## src/rtl/mc_ctrl_fsm.sv

```systemverilog
`default_nettype none
// ============================================================================
// Module   : mc_ctrl_fsm
// Purpose  : Sequencing controller for the 16-bit multicycle RISC datapath
//            (ADD/ADC/NDU/NDZ/LW/SW/BEQ/JAL). An explicit FSM
//            (FETCH/DECODE/EXEC/MEM/WB/TRAP) waits on the instruction and data
//            memory ready handshakes and traps on a memory timeout or an
//            illegal opcode. It owns the architectural carry/zero flags,
//            resolves the conditional ADC/NDZ writeback, and drives every
//            datapath strobe, mux select and ALU control.
// Options  : `define MC_CTRL_LWZ_FLAG_EN makes LW update zero_flag in WB with
//            the zero test of the loaded data (alu_zero sampled in MEM when
//            dmem_ready arrives). Undefined: LW leaves both flags alone.
// Revision : 1.0 - initial release
// ============================================================================
module mc_ctrl_fsm #(
  parameter int MEM_TIMEOUT = 16   // max ready wait cycles, legal 1..255
) (
  input  logic        clk,
  input  logic        reset,
  input  logic [15:0] instr,
  input  logic        alu_zero,
  input  logic        alu_carry,
  input  logic        imem_ready,
  input  logic        dmem_ready,
  output logic        imem_req,
  output logic        dmem_req,
  output logic        dmem_we,
  output logic        ir_we,
  output logic        pc_we,
  output logic        pcsrc,
  output logic        jal,
  output logic        alusrc,
  output logic [1:0]  alucontrol,
  output logic        regdst,
  output logic        memtoreg,
  output logic        rf_we,
  output logic        carry_flag,
  output logic        zero_flag,
  output logic [2:0]  state,
  output logic        trap,
  output logic [1:0]  trap_cause,
  output logic [15:0] instret
);

  // --------------------------------------------------------------------------
  // Encodings
  // --------------------------------------------------------------------------
  localparam logic [2:0] S_FETCH  = 3'd0;
  localparam logic [2:0] S_DECODE = 3'd1;
  localparam logic [2:0] S_EXEC   = 3'd2;
  localparam logic [2:0] S_MEM    = 3'd3;
  localparam logic [2:0] S_WB     = 3'd4;
  localparam logic [2:0] S_TRAP   = 3'd7;

  localparam logic [3:0] OP_ADD = 4'b0000;  // ADD / ADC / ADZ family
  localparam logic [3:0] OP_NDU = 4'b0010;  // NDU / NDC / NDZ family
  localparam logic [3:0] OP_LW  = 4'b1010;
  localparam logic [3:0] OP_SW  = 4'b1001;
  localparam logic [3:0] OP_BEQ = 4'b1011;
  localparam logic [3:0] OP_JAL = 4'b1101;

  localparam logic [1:0] ALU_ADD  = 2'b00;
  localparam logic [1:0] ALU_SUB  = 2'b01;
  localparam logic [1:0] ALU_NAND = 2'b10;

  localparam logic [1:0] CAUSE_NONE    = 2'b00;
  localparam logic [1:0] CAUSE_IMEM_TO = 2'b01;
  localparam logic [1:0] CAUSE_ILLEGAL = 2'b10;
  localparam logic [1:0] CAUSE_DMEM_TO = 2'b11;

  // The wait counter starts at 0 on entry, so the last allowed wait cycle is
  // the one where it reads MEM_TIMEOUT-1.
  localparam logic [7:0] WAIT_LAST = 8'(MEM_TIMEOUT - 1);

  // --------------------------------------------------------------------------
  // Instruction decode (instr is stable from DECODE until retirement)
  // --------------------------------------------------------------------------
  logic [3:0] opcode;
  logic [1:0] cz_bits;
  logic       is_add, is_ndu, is_lw, is_sw, is_beq, is_jal;
  logic       is_legal, is_adc, is_ndz;
  logic       unused_instr_bits;

  assign opcode   = instr[15:12];
  assign cz_bits  = instr[1:0];
  assign is_add   = (opcode == OP_ADD);
  assign is_ndu   = (opcode == OP_NDU);
  assign is_lw    = (opcode == OP_LW);
  assign is_sw    = (opcode == OP_SW);
  assign is_beq   = (opcode == OP_BEQ);
  assign is_jal   = (opcode == OP_JAL);
  assign is_legal = is_add | is_ndu | is_lw | is_sw | is_beq | is_jal;
  assign is_adc   = is_add & (cz_bits == 2'b10);
  assign is_ndz   = is_ndu & (cz_bits == 2'b01);

  // Register fields and immediates are consumed by the datapath only.
  assign unused_instr_bits = ^instr[11:2];

  // --------------------------------------------------------------------------
  // Internal state
  // --------------------------------------------------------------------------
  logic [2:0] state_next;
  logic [1:0] cause_next;
  logic [7:0] wait_cnt;
  logic       wait_expired;
  logic       commit;
  logic       sel_active;

  assign wait_expired = (wait_cnt == WAIT_LAST);
  assign trap         = (state == S_TRAP);

  // Selects are meaningful from DECODE through the retiring state.
  assign sel_active = (state == S_DECODE) || (state == S_EXEC) ||
                      (state == S_MEM)    || (state == S_WB);

  // State register.
  always_ff @(posedge clk) begin
    if (reset) begin
      state <= S_FETCH;
    end else begin
      state <= state_next;
    end
  end

  // Next-state logic, including the trap cause to record on TRAP entry.
  always_comb begin
    state_next = state;
    cause_next = CAUSE_NONE;
    case (state)
      S_FETCH: begin
        if (imem_ready) begin
          state_next = S_DECODE;
        end else if (wait_expired) begin
          state_next = S_TRAP;
          cause_next = CAUSE_IMEM_TO;
        end
      end
      S_DECODE: begin
        if (!is_legal) begin
          state_next = S_TRAP;
          cause_next = CAUSE_ILLEGAL;
        end else if (is_jal) begin
          state_next = S_WB;
        end else begin
          state_next = S_EXEC;
        end
      end
      S_EXEC: begin
        if (is_beq) begin
          state_next = S_FETCH;
        end else if (is_lw || is_sw) begin
          state_next = S_MEM;
        end else begin
          state_next = S_WB;
        end
      end
      S_MEM: begin
        if (dmem_ready) begin
          state_next = is_sw ? S_FETCH : S_WB;
        end else if (wait_expired) begin
          state_next = S_TRAP;
          cause_next = CAUSE_DMEM_TO;
        end
      end
      S_WB: begin
        state_next = S_FETCH;
      end
      S_TRAP: begin
        state_next = S_TRAP;
      end
      default: begin
        // Unused encodings recover to a clean fetch.
        state_next = S_FETCH;
      end
    endcase
  end

  // Output decode: strobes from state and live inputs, selects from instr.
  always_comb begin
    imem_req   = 1'b0;
    dmem_req   = 1'b0;
    dmem_we    = 1'b0;
    ir_we      = 1'b0;
    pc_we      = 1'b0;
    rf_we      = 1'b0;
    pcsrc      = 1'b0;
    jal        = 1'b0;
    alusrc     = 1'b0;
    alucontrol = ALU_ADD;
    regdst     = 1'b0;
    memtoreg   = 1'b0;

    case (state)
      S_FETCH: begin
        imem_req = 1'b1;
        ir_we    = imem_ready;
      end
      S_EXEC: begin
        if (is_beq) begin
          pc_we = 1'b1;
          pcsrc = alu_zero;
        end
      end
      S_MEM: begin
        dmem_req = 1'b1;
        dmem_we  = is_sw;
        pc_we    = is_sw & dmem_ready;
      end
      S_WB: begin
        pc_we = 1'b1;
        rf_we = commit;
      end
      default: begin
      end
    endcase

    if (sel_active) begin
      alusrc   = is_lw | is_sw;
      regdst   = is_add | is_ndu;
      memtoreg = is_lw;
      jal      = is_jal;
      if (is_jal) begin
        pcsrc = 1'b1;
      end
      if (is_ndu) begin
        alucontrol = ALU_NAND;
      end else if (is_beq) begin
        alucontrol = ALU_SUB;
      end
    end

    // A reset cycle cancels every side effect, including a pending access.
    if (reset) begin
      imem_req = 1'b0;
      dmem_req = 1'b0;
      dmem_we  = 1'b0;
      ir_we    = 1'b0;
      pc_we    = 1'b0;
      rf_we    = 1'b0;
    end
  end

  // Ready-wait counter: saturating, restarts whenever the state changes.
  always_ff @(posedge clk) begin
    if (reset) begin
      wait_cnt <= 8'd0;
    end else if (state_next != state) begin
      wait_cnt <= 8'd0;
    end else if (wait_cnt != 8'hFF) begin
      wait_cnt <= wait_cnt + 8'd1;
    end
  end

  // Trap cause captures only the first entry into TRAP.
  always_ff @(posedge clk) begin
    if (reset) begin
      trap_cause <= CAUSE_NONE;
    end else if ((state != S_TRAP) && (state_next == S_TRAP)) begin
      trap_cause <= cause_next;
    end
  end

  // Commit bit: ADC needs carry set, NDZ needs zero set; all else commits.
  always_ff @(posedge clk) begin
    if (reset) begin
      commit <= 1'b0;
    end else if (state == S_DECODE) begin
      commit <= !((is_adc && !carry_flag) || (is_ndz && !zero_flag));
    end
  end

`ifdef MC_CTRL_LWZ_FLAG_EN
  logic lw_zero;

  // Zero test of the loaded word, taken from the ALU as the data arrives.
  always_ff @(posedge clk) begin
    if (reset) begin
      lw_zero <= 1'b0;
    end else if ((state == S_MEM) && is_lw && dmem_ready) begin
      lw_zero <= alu_zero;
    end
  end
`endif

  // Architectural flags: updated by committed ALU results (and optionally LW).
  always_ff @(posedge clk) begin
    if (reset) begin
      carry_flag <= 1'b0;
      zero_flag  <= 1'b0;
    end else if ((state == S_EXEC) && commit) begin
      if (is_add) begin
        carry_flag <= alu_carry;
        zero_flag  <= alu_zero;
      end else if (is_ndu) begin
        zero_flag  <= alu_zero;
      end
    end
`ifdef MC_CTRL_LWZ_FLAG_EN
    else if ((state == S_WB) && is_lw) begin
      zero_flag <= lw_zero;
    end
`endif
  end

  // Retired-instruction counter: every PC update is one retirement.
  always_ff @(posedge clk) begin
    if (reset) begin
      instret <= 16'd0;
    end else if (pc_we) begin
      instret <= instret + 16'd1;
    end
  end

endmodule
`default_nettype wire

```

## config.mk

```make
export PLATFORM = asap7
export DESIGN_NAME = mc_ctrl_fsm
export DESIGN_NICKNAME = d
export VERILOG_FILES = /design/src/rtl/mc_ctrl_fsm.sv
export SDC_FILE = /design/constraint.sdc
export NUM_CORES = 1
export LEC_CHECK = 0
export ABC_CLOCK_PERIOD_IN_PS = 405
export BUFFER_PORTS_ARGS = -buffer_cell BUFx2_ASAP7_75t_R
export CORE_ASPECT_RATIO = 1.1
export CORE_MARGIN = 1
export CORE_UTILIZATION = 45
export CORNER = TC
export CTS_CLUSTER_DIAMETER = 25
export DETAILED_ROUTE_END_ITERATION = 6
export GPL_TIMING_DRIVEN = 0
export PLACE_DENSITY = 0.71
export SYNTH_ARGS = -nofsm -noshare
export SYNTH_HDL_FRONTEND = slang
export SYNTH_SLANG_ARGS = --single-unit
```

## constraint.sdc

```tcl
# times in ps, capacitances in fF
create_clock -name clk -period 405 [get_ports clk]
set_input_delay 81 -clock clk [delete_from_list [all_inputs] [get_ports clk]]
set_output_delay 81 -clock clk [all_outputs]
set_load 0.5 [all_outputs]
```

==> insert_results.sql, run 1 <==
INSERT INTO impl_metrics (metric_group, metric, value, unit) VALUES
('status', 'run_status', 'complete, no violations', ''),
('pwr', 'switching_power', '0.124', 'mW'),
('detailed_routing', 'dr_total_vias', '2314', ''),
('die', 'dieHeight', '10.4', 'um'),
('die', 'floorplan.initialDensity', '47.0', '%'),
('synth', 'postSynthRegisterBits', '32', ''),
('finish', 'antenna_cells_inserted', '0', ''),
('pwr', 'swShare', '39.3', '%'),
('finish', 'drive_gt1_share', '34.8', '%'),
('grt', 'track_usage', '7.28', '%'),
('sta', 'slew_headroom', '79.6', '%'),
('pwr', 'power.sequential.fraction', '36.5', '%'),
('sta', 'fin_crit', '377', 'ps'),
('die', 'io_pins', '59', ''),
('pwr', 'p_int', '0.192', 'mW'),
('detailed_routing', 'route.detailed.vias_per_inst', '6.45', ''),
('clock_network', 'clk_transition_reported_paths', '31', 'ps'),
('synth', 'register_area_share_after_synthesis', '32.4', '%'),
('job', 'max_cap_violations', '0', ''),
('clock_network', 'cts_resized', '0', ''),
('detailed_routing', 'number_of_search_and_repair_iterations_in_the_first_detailed_routing_pass', '3', ''),
('clock_network', 'cts.sink_count', '32', ''),
('sta', 'timing.setup.tns', '0', 'ps'),
('pwr', 'total_leakage_power', '32.7', 'nW'),
('worst_setup_path', 'path_max_fanout', '10', ''),
('grt', 'grt_first_pass_wirelength', '952', 'um'),
('sta', 'max_slew.worst_pin.slew', '65.3', 'ps'),
('sta', 'rsz0062_at_grt', 'false', ''),
('clock_network', 'postCtsHoldBufs', '0', ''),
('finish', 'mostFrequentLayoutCell', 'BUFx2', ''),
('finish', 'fillerInstances', '377', ''),
('grt', 'grt_pass1_vias', '2145', ''),
('synth', 'synthesis.yosys.warnings', '1', ''),
('synth', 'synth.distinct_cells', '36', ''),
('clock_network', 'cts_tree', 'built', ''),
('clock_network', 'root_buffer', 'BUFx2', ''),
('worst_setup_path', 'crit_path_end_kind', 'output port', ''),
('synth', 'asyncSetResetFlopFracSynth', '0', '%'),
('die', 'design.die.area', '100', 'um2'),
('min_path', 'worst_hold_path_type', 'reg2reg', ''),
('grt', 'pin_count_of_the_biggest_net_entering_global_routing', '11', ''),
('finish', 'syn_to_final_growth', '20.6', '%'),
('worst_setup_path', 'critPathRequiredTime', '324', 'ps'),
('placement', 'gp_congestion', '0.559', ''),
('pwr', 'power.share.clock', '17.5', '%'),
('sta', 'fin_skew', '5.72', 'ps'),
('synth', 'syn-mean-instance-area', '0.119', 'um2'),
('die', 'rows', '30', ''),
('placement', 'pre_cts_slack', '39.0', 'ps'),
('clock_network', 'htree_num_levels', '2', ''),
('clock_network', 'post-cts-setup-buffer-count', '0', ''),
('synth', 'synth.largest_area_cell', 'DFFHQNx1', ''),
('pwr', 'power_density', '9090', 'nW/um2'),
('detailed_routing', 'drc_errors', '0', ''),
('detailed_routing', 'postRouteAntennaNets', '0', ''),
('pwr', 'part_of_the_total_power_dissipated_in_combinational_logic', '46.0', '%'),
('sta', 'worst_slack', '28.0', 'ps'),
('clock_network', 'cts_made_buffers', '5', ''),
('sta', 'setup_violations', '0', ''),
('pwr', 'vdd.ir_drop.worst', '2.36', 'mV'),
('placement', 'buffer_ports.inserted', '48', ''),
('placement', 'dpl.hpwl', '438', 'um'),
('sta', 'max_clock_freq', '2.65', 'GHz'),
('sta', 'fin_crit_sh', '93.1', '%'),
('synth', 'ys.flop_type', 'DFFHQNx1', ''),
('synth', 'postSynthCellCount', '243', ''),
('worst_setup_path', 'startpoint_type', 'flip-flop', ''),
('die', 'die_width', '9.63', 'um'),
('worst_setup_path', 'crit_type', 'reg2out', ''),
('synth', 'synthesis.area', '28.8', 'um2'),
('synth', 'yosys-top-cells-area', 'DFFHQNx1, OR3x1, OAI21x1, INVx1, AND3x1', ''),
('synth', 'synthDominantCellAreaShare', '32.4', '%'),
('detailed_routing', 'detail_route.wl_per_cell', '1.60', 'um'),
('die', 'core_footprint', '61.2', 'um2'),
('clock_network', 'cts.path.max_buffers', '2', ''),
('detailed_routing', 'finalWirelength', '573', 'um'),
('sta', 'timing.final.hold_violations', '0', ''),
('sta', 'final_max_slew_viol_count', '0', ''),
('synth', 'synth.net_count', '265', ''),
('finish', 'design.final.nets', '320', ''),
('worst_setup_path', 'data_arrival_critical_path', '296', 'ps'),
('detailed_routing', 'drt_iter0_drc', '43', ''),
('clock_network', 'clk-insertion-delay-late', '52', 'ps'),
('grt', 'gr-total-overflow', '0', ''),
('finish', 'mostFrequentLayoutCells', 'BUFx2, INVx1, DFFHQNx1', '');
-- area by class of cell --
type	count	area, um2	share of cell area, %
Multi-Input combinational cell	158	16.6	47.8
Clock inverter	1	0.0729	0.210
Sequential cell	32	9.33	26.9
Buffer	10	0.904	2.60
Timing Repair Buffer	48	3.50	10.1
Inverter	43	1.95	5.63
Clock buffer	7	0.598	1.72
Tap cell	60	1.75	5.04
-- synthesized netlist by cell type (all sizes together), types with 4 or more instances --
library cell and instances:
OR3 25, OR4 9, OR2 8, AO21 6, INV 43, AOI21 4, AND2 8, DFFHQN 32
AND4 13, BUF 10, XNOR2 6, NOR2 11, NAND2 6, OAI21 17, AND3 18
-- worst max-delay path, cell delays in order, from the launching register on --
cell      delay [ps]
DFFHQNx1          77
BUFx2             46
XNOR2x2           48
INVx1             17
NOR2x1            16
AO21x1            23
BUFx2             18
-- per-layer routing --
metal,routed length [um],global-route usage (%)
M7,0,0
M6,0,0
M5,14,1.88
M4,53,3.04
M3,266,13.6
M2,239,17.1
-- final timing paths --
kind | start | end | slack, ps | cells past startpoint
max reg2reg | state[2] | instret[13] | 76 | 7
min reg2reg | instret[14] | instret[14] | 56 | 1
max | state[2] | pcsrc | 28 | 6
min | instret[14] | instret[14] | 56 | 1
-- state kept, by name, indices dropped and copies added (netlist names) --
signal      count
instret        16
wait_cnt        8
state           3
trap_cause      2
carry_flag      1
commit          1
zero_flag       1
-- cell families (layout without fill, tap and decap cells) --
logic type	Yosys count	after routing	synth area share [%]
simple gates	106	106	34.6
buf+inv	53	109	9.92
compound gates	44	44	18.6
xor+xnor	8	8	4.46
flops	32	32	32.4
-- power groups by stage --
stage / combinational (mW) / clock (mW) / sequential, mW
6_report: 0.145 / 0.0553 / 0.115
3_3_place_gp: 0.144 / 0 / 0.120
3_5_place_dp: 0.144 / 0 / 0.120
4_1_cts: 0.144 / 0.0563 / 0.115
2_1_floorplan: 0.117 / 0 / 0.119
5_1_grt: 0.151 / 0.0593 / 0.116
-- stage by stage --
stage,util [%],instance area (um2),hold slack [ps],total power [mW],instances
2_1_floorplan,-,28.8,54.5,0.236,243
3_3_place_gp,55.6,34.0,56.9,0.264,351
3_5_place_dp,55.6,34.0,57.3,0.264,351
4_1_cts,56.7,34.7,56.4,0.316,359
5_1_grt,56.7,34.7,55.8,0.326,359
6_report,56.7,34.7,56.3,0.316,359
Note: power is estimated with default switching activity, not from simulation.
==> run 2: changes to the inputs <==
PLACE_DENSITY = 0.67   (was 0.71)
TNS_END_PERCENT = 1   (was not set)
==> run 2 against run 1 <==
Final cell count unchanged. Global-route usage decreased by 0.095 points. Power increased by 0.14%. Die area unchanged. Critical path depth unchanged. Via count decreased by 0.22%. Sequential power about the same. Worst setup slack got worse by 1.1 ps. First-iteration DRC count decreased by 79%. Clock skew decreased by 0.97 ps. Count of clock-buffer cells in the layout unchanged. Combinational power about the same. Critical path type unchanged. Critical endpoint unchanged. Largest power group unchanged.
==> insert_results.sql, run 2 (synthesized netlist as in run 1, its figures left out) <==
INSERT INTO impl_metrics (metric_group, metric, value, unit) VALUES
('status', 'run_status', 'complete, no violations', ''),
('finish', 'drive_gt1_share', '34.8', '%'),
('placement', 'gp_congestion', '0.556', ''),
('job', 'max_cap_violations', '0', ''),
('die', 'design.die.area', '100', 'um2'),
('detailed_routing', 'm3RoutedLength', '272', 'um'),
('worst_setup_path', 'crit_path_end_kind', 'output port', ''),
('detailed_routing', 'route.detailed.vias_per_inst', '6.43', ''),
('sta', 'max_clock_freq', '2.65', 'GHz'),
('sta', 'fin_crit_sh', '93.3', '%'),
('detailed_routing', 'number_of_search_and_repair_iterations_in_the_first_detailed_routing_pass', '2', ''),
('finish', 'final_core_util', '56.7', '%'),
('finish', 'syn_to_final_growth', '20.6', '%'),
('die', 'core_footprint', '61.2', 'um2'),
('finish', 'registers.top_by_ff_count', 'instret', ''),
('grt', 'track_usage', '7.18', '%'),
('grt', 'pin_count_of_the_biggest_net_entering_global_routing', '11', ''),
('sta', 'fin_skew', '4.76', 'ps'),
('worst_setup_path', 'critical-path-slowest-cell', 'DFFHQNx1', ''),
('sta', 'worst_slack', '26.9', 'ps'),
('detailed_routing', 'detail_route.wl_per_cell', '1.60', 'um'),
('worst_setup_path', 'crit_family', 'buffers and inverters', ''),
('worst_setup_path', 'cpMostUsedCell', 'BUFx2', ''),
('pwr', 'power_density', '9100', 'nW/um2'),
('worst_setup_path', 'critPathRequiredTime', '324', 'ps'),
('placement', 'placed_area', '34.0', 'um2'),
('finish', 'design.final.nets', '320', ''),
('worst_setup_path', 'critPathBufInv', '3', ''),
('placement', 'pre_cts_slack', '38.0', 'ps'),
('sta', 'setup_violations', '0', ''),
('die', 'io_pins', '59', ''),
('pwr', 'vdd.ir_drop.worst', '2.82', 'mV'),
('sta', 'rsz0062_at_grt', 'false', ''),
('finish', 'final_design_area_no_fill', '34.7', 'um2'),
('finish', 'reg_top3', 'instret x16, wait_cnt x8, state x3', ''),
('sta', 'timing.final.hold_violations', '0', ''),
('worst_setup_path', 'path_max_fanout', '10', ''),
('worst_setup_path', 'cp_slowest_stage_delay', '77', 'ps'),
('clock_network', 'cts.sink_count', '32', ''),
('worst_setup_path', 'data_arrival_critical_path', '297', 'ps'),
('die', 'die_width', '9.63', 'um'),
('clock_network', 'postCtsHoldBufs', '0', ''),
('clock_network', 'post-cts-setup-buffer-count', '0', ''),
('detailed_routing', 'm4WireLength', '49', 'um'),
('pwr', 'total_leakage_power', '32.7', 'nW'),
('finish', 'largest_reg_flops', '16', ''),
('finish', 'mostFrequentLayoutCell', 'BUFx2', ''),
('worst_setup_path', 'cp_cell_sequence', 'BUFx2, XNOR2x2, INVx1, NOR2x1, AO21x1, BUFx2', ''),
('sta', 'slew_headroom', '80.1', '%'),
('detailed_routing', 'finalWirelength', '575', 'um'),
('die', 'dieHeight', '10.4', 'um'),
('sta', 'final_max_slew_viol_count', '0', ''),
('clock_network', 'clk_transition_reported_paths', '32', 'ps'),
('grt', 'grt_first_pass_wirelength', '927', 'um'),
('die', 'rows', '30', ''),
('detailed_routing', 'drt_iter0_drc', '9', ''),
('clock_network', 'clk-insertion-delay-late', '51', 'ps'),
('sta', 'fin_crit', '378', 'ps'),
('finish', 'antenna_cells_inserted', '0', ''),
('clock_network', 'root_buffer', 'BUFx2', ''),
('die', 'floorplan.initialDensity', '47.0', '%'),
('placement', 'buffer_ports.inserted', '48', ''),
('worst_setup_path', 'startpoint_type', 'flip-flop', ''),
('clock_network', 'cts_made_buffers', '5', ''),
('finish', 'mostFrequentLayoutCells', 'BUFx2, INVx1, DFFHQNx1', ''),
('placement', 'dpl.hpwl', '439', 'um'),
('detailed_routing', 'dr_total_vias', '2309', ''),
('clock_network', 'htree_num_levels', '2', ''),
('detailed_routing', 'drc_errors', '0', ''),
('min_path', 'worst_hold_path_type', 'reg2reg', ''),
('detailed_routing', 'postRouteAntennaNets', '0', ''),
('finish', 'finish.cell_count_without_fillers', '359', ''),
('clock_network', 'cts.path.max_buffers', '2', ''),
('sta', 'timing.setup.tns', '0', 'ps'),
('clock_network', 'cts_tree', 'built', ''),
('pwr', 'totalPowerFinal', '0.316', 'mW'),
('grt', 'grt_pass1_vias', '2139', ''),
('placement', 'placed_cells', '351', ''),
('grt', 'gr-total-overflow', '0', ''),
('finish', 'fillerInstances', '381', ''),
('detailed_routing', 'm2_length', '228', 'um'),
('sta', 'final.hold.worst_slack', '55.4', 'ps'),
('clock_network', 'cts_resized', '0', ''),
('worst_setup_path', 'crit_type', 'reg2out', ''),
('sta', 'max_slew.worst_pin.slew', '63.8', 'ps');
==> run 2: routing by layer <==
metal  share of wire (%)  GRT usage [%]
M7                     0              0
M6                     0              0
M5                   4.2           2.71
M4                   8.5           2.62
M3                    47           14.1
M2                    40           15.7
==> run 2: cell type report <==
cell class	instances	area (um2)	share of cell area, %
Clock inverter	1	0.0729	0.210
Timing Repair Buffer	48	3.50	10.1
Tap cell	60	1.75	5.04
Sequential cell	32	9.33	26.9
Inverter	43	1.95	5.63
Multi-Input combinational cell	158	16.6	47.8
Clock buffer	7	0.598	1.72
Buffer	10	0.904	2.60
==> run 2: worst paths after layout <==
| path | slack (ps) | endpoint | depth (start not counted) | start |
|---|---|---|---|---|
| setup / recovery | 27 | pcsrc | 6 | state[2] |
| hold / removal | 55 | instret[14] | 1 | instret[14] |
| setup reg to reg | 78 | instret[13] | 7 | state[2] |
| hold reg to reg | 55 | instret[14] | 1 | instret[14] |
==> run 2: where the power goes <==
part	total (mW)	internal [mW]	switching (mW)
registers	0.115	0.108	0.00747
logic	0.145	0.0614	0.0838
clock network	0.0557	0.0225	0.0332
==> run 3: changes to the inputs <==
ABC_AREA = 1   (was not set)
PLACE_DENSITY = 0.65   (was 0.67)
==> run 3 against run 2 <==
Power decreased by 0.86%. Maximum frequency fell by 1.2%. Final cell count grew 13%. Die area grew 15%. Sequential power fell by 6%. Count of clock-buffer cells in the layout stayed put. Synthesized cell count up 17%. Critical path depth increased by 2. Register-to-register slack improved by 32 ps. Via count increased by 1.8%. Clock power up 0.7%. Synthesized area up 18%. Critical path type unchanged. Critical endpoint is now pc_we. Largest cell class unchanged. Highest routed layer unchanged.
==> insert_results.sql, run 3 <==
INSERT INTO impl_metrics (metric_group, metric, value, unit) VALUES
('worst_setup_path', 'crit_type', 'reg2out', ''),
('worst_setup_path', 'startpoint_type', 'flip-flop', ''),
('grt', 'pin_count_of_the_biggest_net_entering_global_routing', '11', ''),
('sta', 'max_slew.worst_pin.slew', '76.9', 'ps'),
('finish', 'drive_gt1_share', '36.3', '%'),
('sta', 'timing.setup.tns', '0', 'ps'),
('die', 'die_width', '10.3', 'um'),
('pwr', 'vdd.ir_drop.worst', '2.08', 'mV'),
('sta', 'timing.final.hold_violations', '0', ''),
('pwr', 'power_density', '7810', 'nW/um2'),
('clock_network', 'cts_made_buffers', '5', ''),
('grt', 'gr-total-overflow', '0', ''),
('worst_setup_path', 'ff2ff_setup_slack', '110', 'ps'),
('synth', 'synthDominantCellAreaShare', '27.4', '%'),
('clock_network', 'cts_resized', '0', ''),
('sta', 'final_max_slew_viol_count', '0', ''),
('synth', 'synthAdderAreaFrac', '0', '%'),
('finish', 'syn_to_final_growth', '17.7', '%'),
('synth', 'post_synth_xor_area_fraction', '4.70', '%'),
('synth', 'asyncSetResetFlopFracSynth', '0', '%'),
('pwr', 'totalPowerFinal', '0.313', 'mW'),
('detailed_routing', 'finalWirelength', '599', 'um'),
('clock_network', 'root_buffer', 'BUFx2', ''),
('grt', 'track_usage', '6.72', '%'),
('clock_network', 'postCtsHoldBufs', '0', ''),
('synth', 'synth.largest_area_cell', 'DFFHQNx1', ''),
('detailed_routing', 'route.detailed.vias_per_inst', '5.80', ''),
('clock_network', 'cts.sink_count', '32', ''),
('synth', 'synth.distinct_cells', '33', ''),
('detailed_routing', 'drt_iter0_drc', '42', ''),
('clock_network', 'cts_tree', 'built', ''),
('sta', 'max_clock_freq', '2.61', 'GHz'),
('sta', 'setup_violations', '0', ''),
('job', 'max_cap_violations', '0', ''),
('status', 'run_status', 'complete, no violations', ''),
('synth', 'synth_compound_gate_area_share', '16.8', '%'),
('min_path', 'worst_hold_path_type', 'in2reg', ''),
('synth', 'synthesis.yosys.warnings', '1', ''),
('synth', 'yosys-top-cells-area', 'DFFHQNx1, NOR2x1, NAND2x1, NOR3x1, INVx1', ''),
('placement', 'buffer_ports.inserted', '47', ''),
('clock_network', 'htree_num_levels', '2', ''),
('synth', 'synthesis.area', '34.1', 'um2'),
('finish', 'reg_top3', 'instret x16, wait_cnt x8, state x3', ''),
('worst_setup_path', 'crit_path_end_kind', 'output port', ''),
('detailed_routing', 'dr_total_vias', '2351', ''),
('detailed_routing', 'number_of_search_and_repair_iterations_in_the_first_detailed_routing_pass', '2', ''),
('synth', 'postSynthRegisterBits', '32', ''),
('die', 'floorplan.initialDensity', '46.3', '%'),
('synth', 'combinational_family_with_the_most_area_after_synthesis', 'simple AND/OR/NAND/NOR gates', ''),
('placement', 'placed_area', '39.5', 'um2'),
('detailed_routing', 'detail_route.wl_per_cell', '1.48', 'um'),
('finish', 'registers.top_by_ff_count', 'instret', ''),
('synth', 'synth.net_count', '306', ''),
('clock_network', 'clk-insertion-delay-late', '52', 'ps'),
('clock_network', 'clk_transition_reported_paths', '33', 'ps'),
('sta', 'fin_skew', '5.21', 'ps'),
('finish', 'antenna_cells_inserted', '0', ''),
('die', 'rows', '33', ''),
('detailed_routing', 'drc_errors', '0', ''),
('finish', 'largest_reg_flops', '16', ''),
('worst_setup_path', 'critPathRequiredTime', '324', 'ps'),
('finish', 'final_design_area_no_fill', '40.1', 'um2'),
('clock_network', 'cts.path.max_buffers', '2', ''),
('sta', 'fin_crit_sh', '94.5', '%'),
('finish', 'design.final.nets', '360', ''),
('placement', 'dpl.hpwl', '485', 'um'),
('synth', 'postSynthCellCount', '284', ''),
('grt', 'grt_first_pass_wirelength', '1030', 'um'),
('detailed_routing', 'postRouteAntennaNets', '0', ''),
('clock_network', 'post-cts-setup-buffer-count', '0', ''),
('sta', 'rsz0062_at_grt', 'false', ''),
('die', 'design.die.area', '115', 'um2'),
('worst_setup_path', 'path_max_fanout', '10', ''),
('synth', 'synth_top_cells_by_count', 'NOR2x1, INVx1, DFFHQNx1', ''),
('die', 'io_pins', '59', ''),
('synth', 'synth.most_common_cell', 'NOR2x1', ''),
('grt', 'grt_pass1_vias', '2418', ''),
('synth', 'synthSimpleGateAreaFrac', '41.4', '%'),
('die', 'dieHeight', '11.1', 'um'),
('pwr', 'total_leakage_power', '37.5', 'nW'),
('synth', 'register_area_share_after_synthesis', '27.4', '%'),
('finish', 'mostFrequentLayoutCells', 'BUFx2, NOR2x1, INVx1', ''),
('sta', 'slew_headroom', '76.0', '%'),
('finish', 'mostFrequentLayoutCell', 'BUFx2', ''),
('placement', 'gp_congestion', '0.534', ''),
('synth', 'syn-mean-instance-area', '0.120', 'um2'),
('sta', 'fin_crit', '383', 'ps'),
('worst_setup_path', 'data_arrival_critical_path', '302', 'ps'),
('die', 'core_footprint', '73.6', 'um2'),
('synth', 'ys.flop_type', 'DFFHQNx1', '');
-- run 3: cell count changes after synthesis, sizes merged, moves of 7 or more --
cell   before  now
NOR2       11   43
NAND2       6   32
OR3        25    5
NOR3        2   14
AND4       13    2
AO21        6   15
AND2        8   16
OR4         9    1
XOR2        2   10
AOI21       4   11
OA21        3   10
OR2         8    1
-- run 3: critical path: stages, from the launching register on --
cell and delay (ps):
DFFHQNx1 57, BUFx6f 27, INVx4 13, AND3x1 38
NAND2x1 12, AO21x1 27, NAND2x2 19, BUFx4f 30
BUFx2 23
-- run 3: cell families after synthesis --
logic type	after synthesis
and+or+nand+nor	133
buffers and inverters	55
AOI/OAI and AO/OA	54
DFF	32
xor gates and xnor gates	10
-- run 3: routing by layer --
metal | vias up | wire [um] | track usage (%)
M7 | - | 0 | 0
M6 | 0 | 0 | 0
M5 | 0 | 29 | 2.58
M4 | 34 | 34 | 1.97
M3 | 98 | 292 | 14.0
M2 | 1212 | 243 | 14.1
M1 | 1007 | - | -
-- run 3: final timing paths --
path / startpoint / to / depth (start not counted)
worst min register to register: instret[1] / instret[1] / 1
worst min-delay path: alu_carry / carry_flag / 2
worst max-delay path: state[1] / pc_we / 8
worst max register to register: wait_cnt[0] / wait_cnt[2] / 9
-- run 3: through the flow --
| stage | hold slack, ps | utilization [%] | std cells | setup WS (ps) |
|---|---|---|---|---|
| floorplan | 55.5 | - | 284 | 96.9 |
| global placement | 57.6 | 53.6 | 397 | 42.7 |
| detailed placement | 58.0 | 53.6 | 397 | 41.9 |
| CTS | 54.6 | 54.5 | 405 | 20.6 |
| global route | 51.7 | 54.5 | 405 | 5.48 |
| finish | 55.7 | 54.5 | 405 | 22.3 |
-- run 3: cell type report --
type	instances	area (um2)
timing repair buffer	47	3.43
inverter	46	2.26
tap	66	1.92
buffer	9	1.04
sequential	32	9.33
multi-input combinational	197	21.5
clock buffer	7	0.598
fill	433	33.5
clock inverter	1	0.0729
-- run 3: where the power goes --
part / internal, mW / total, mW / switching [mW]
combinational: 0.0527 / 0.149 / 0.0959
clock: 0.0225 / 0.0561 / 0.0336
sequential: 0.105 / 0.108 / 0.00365
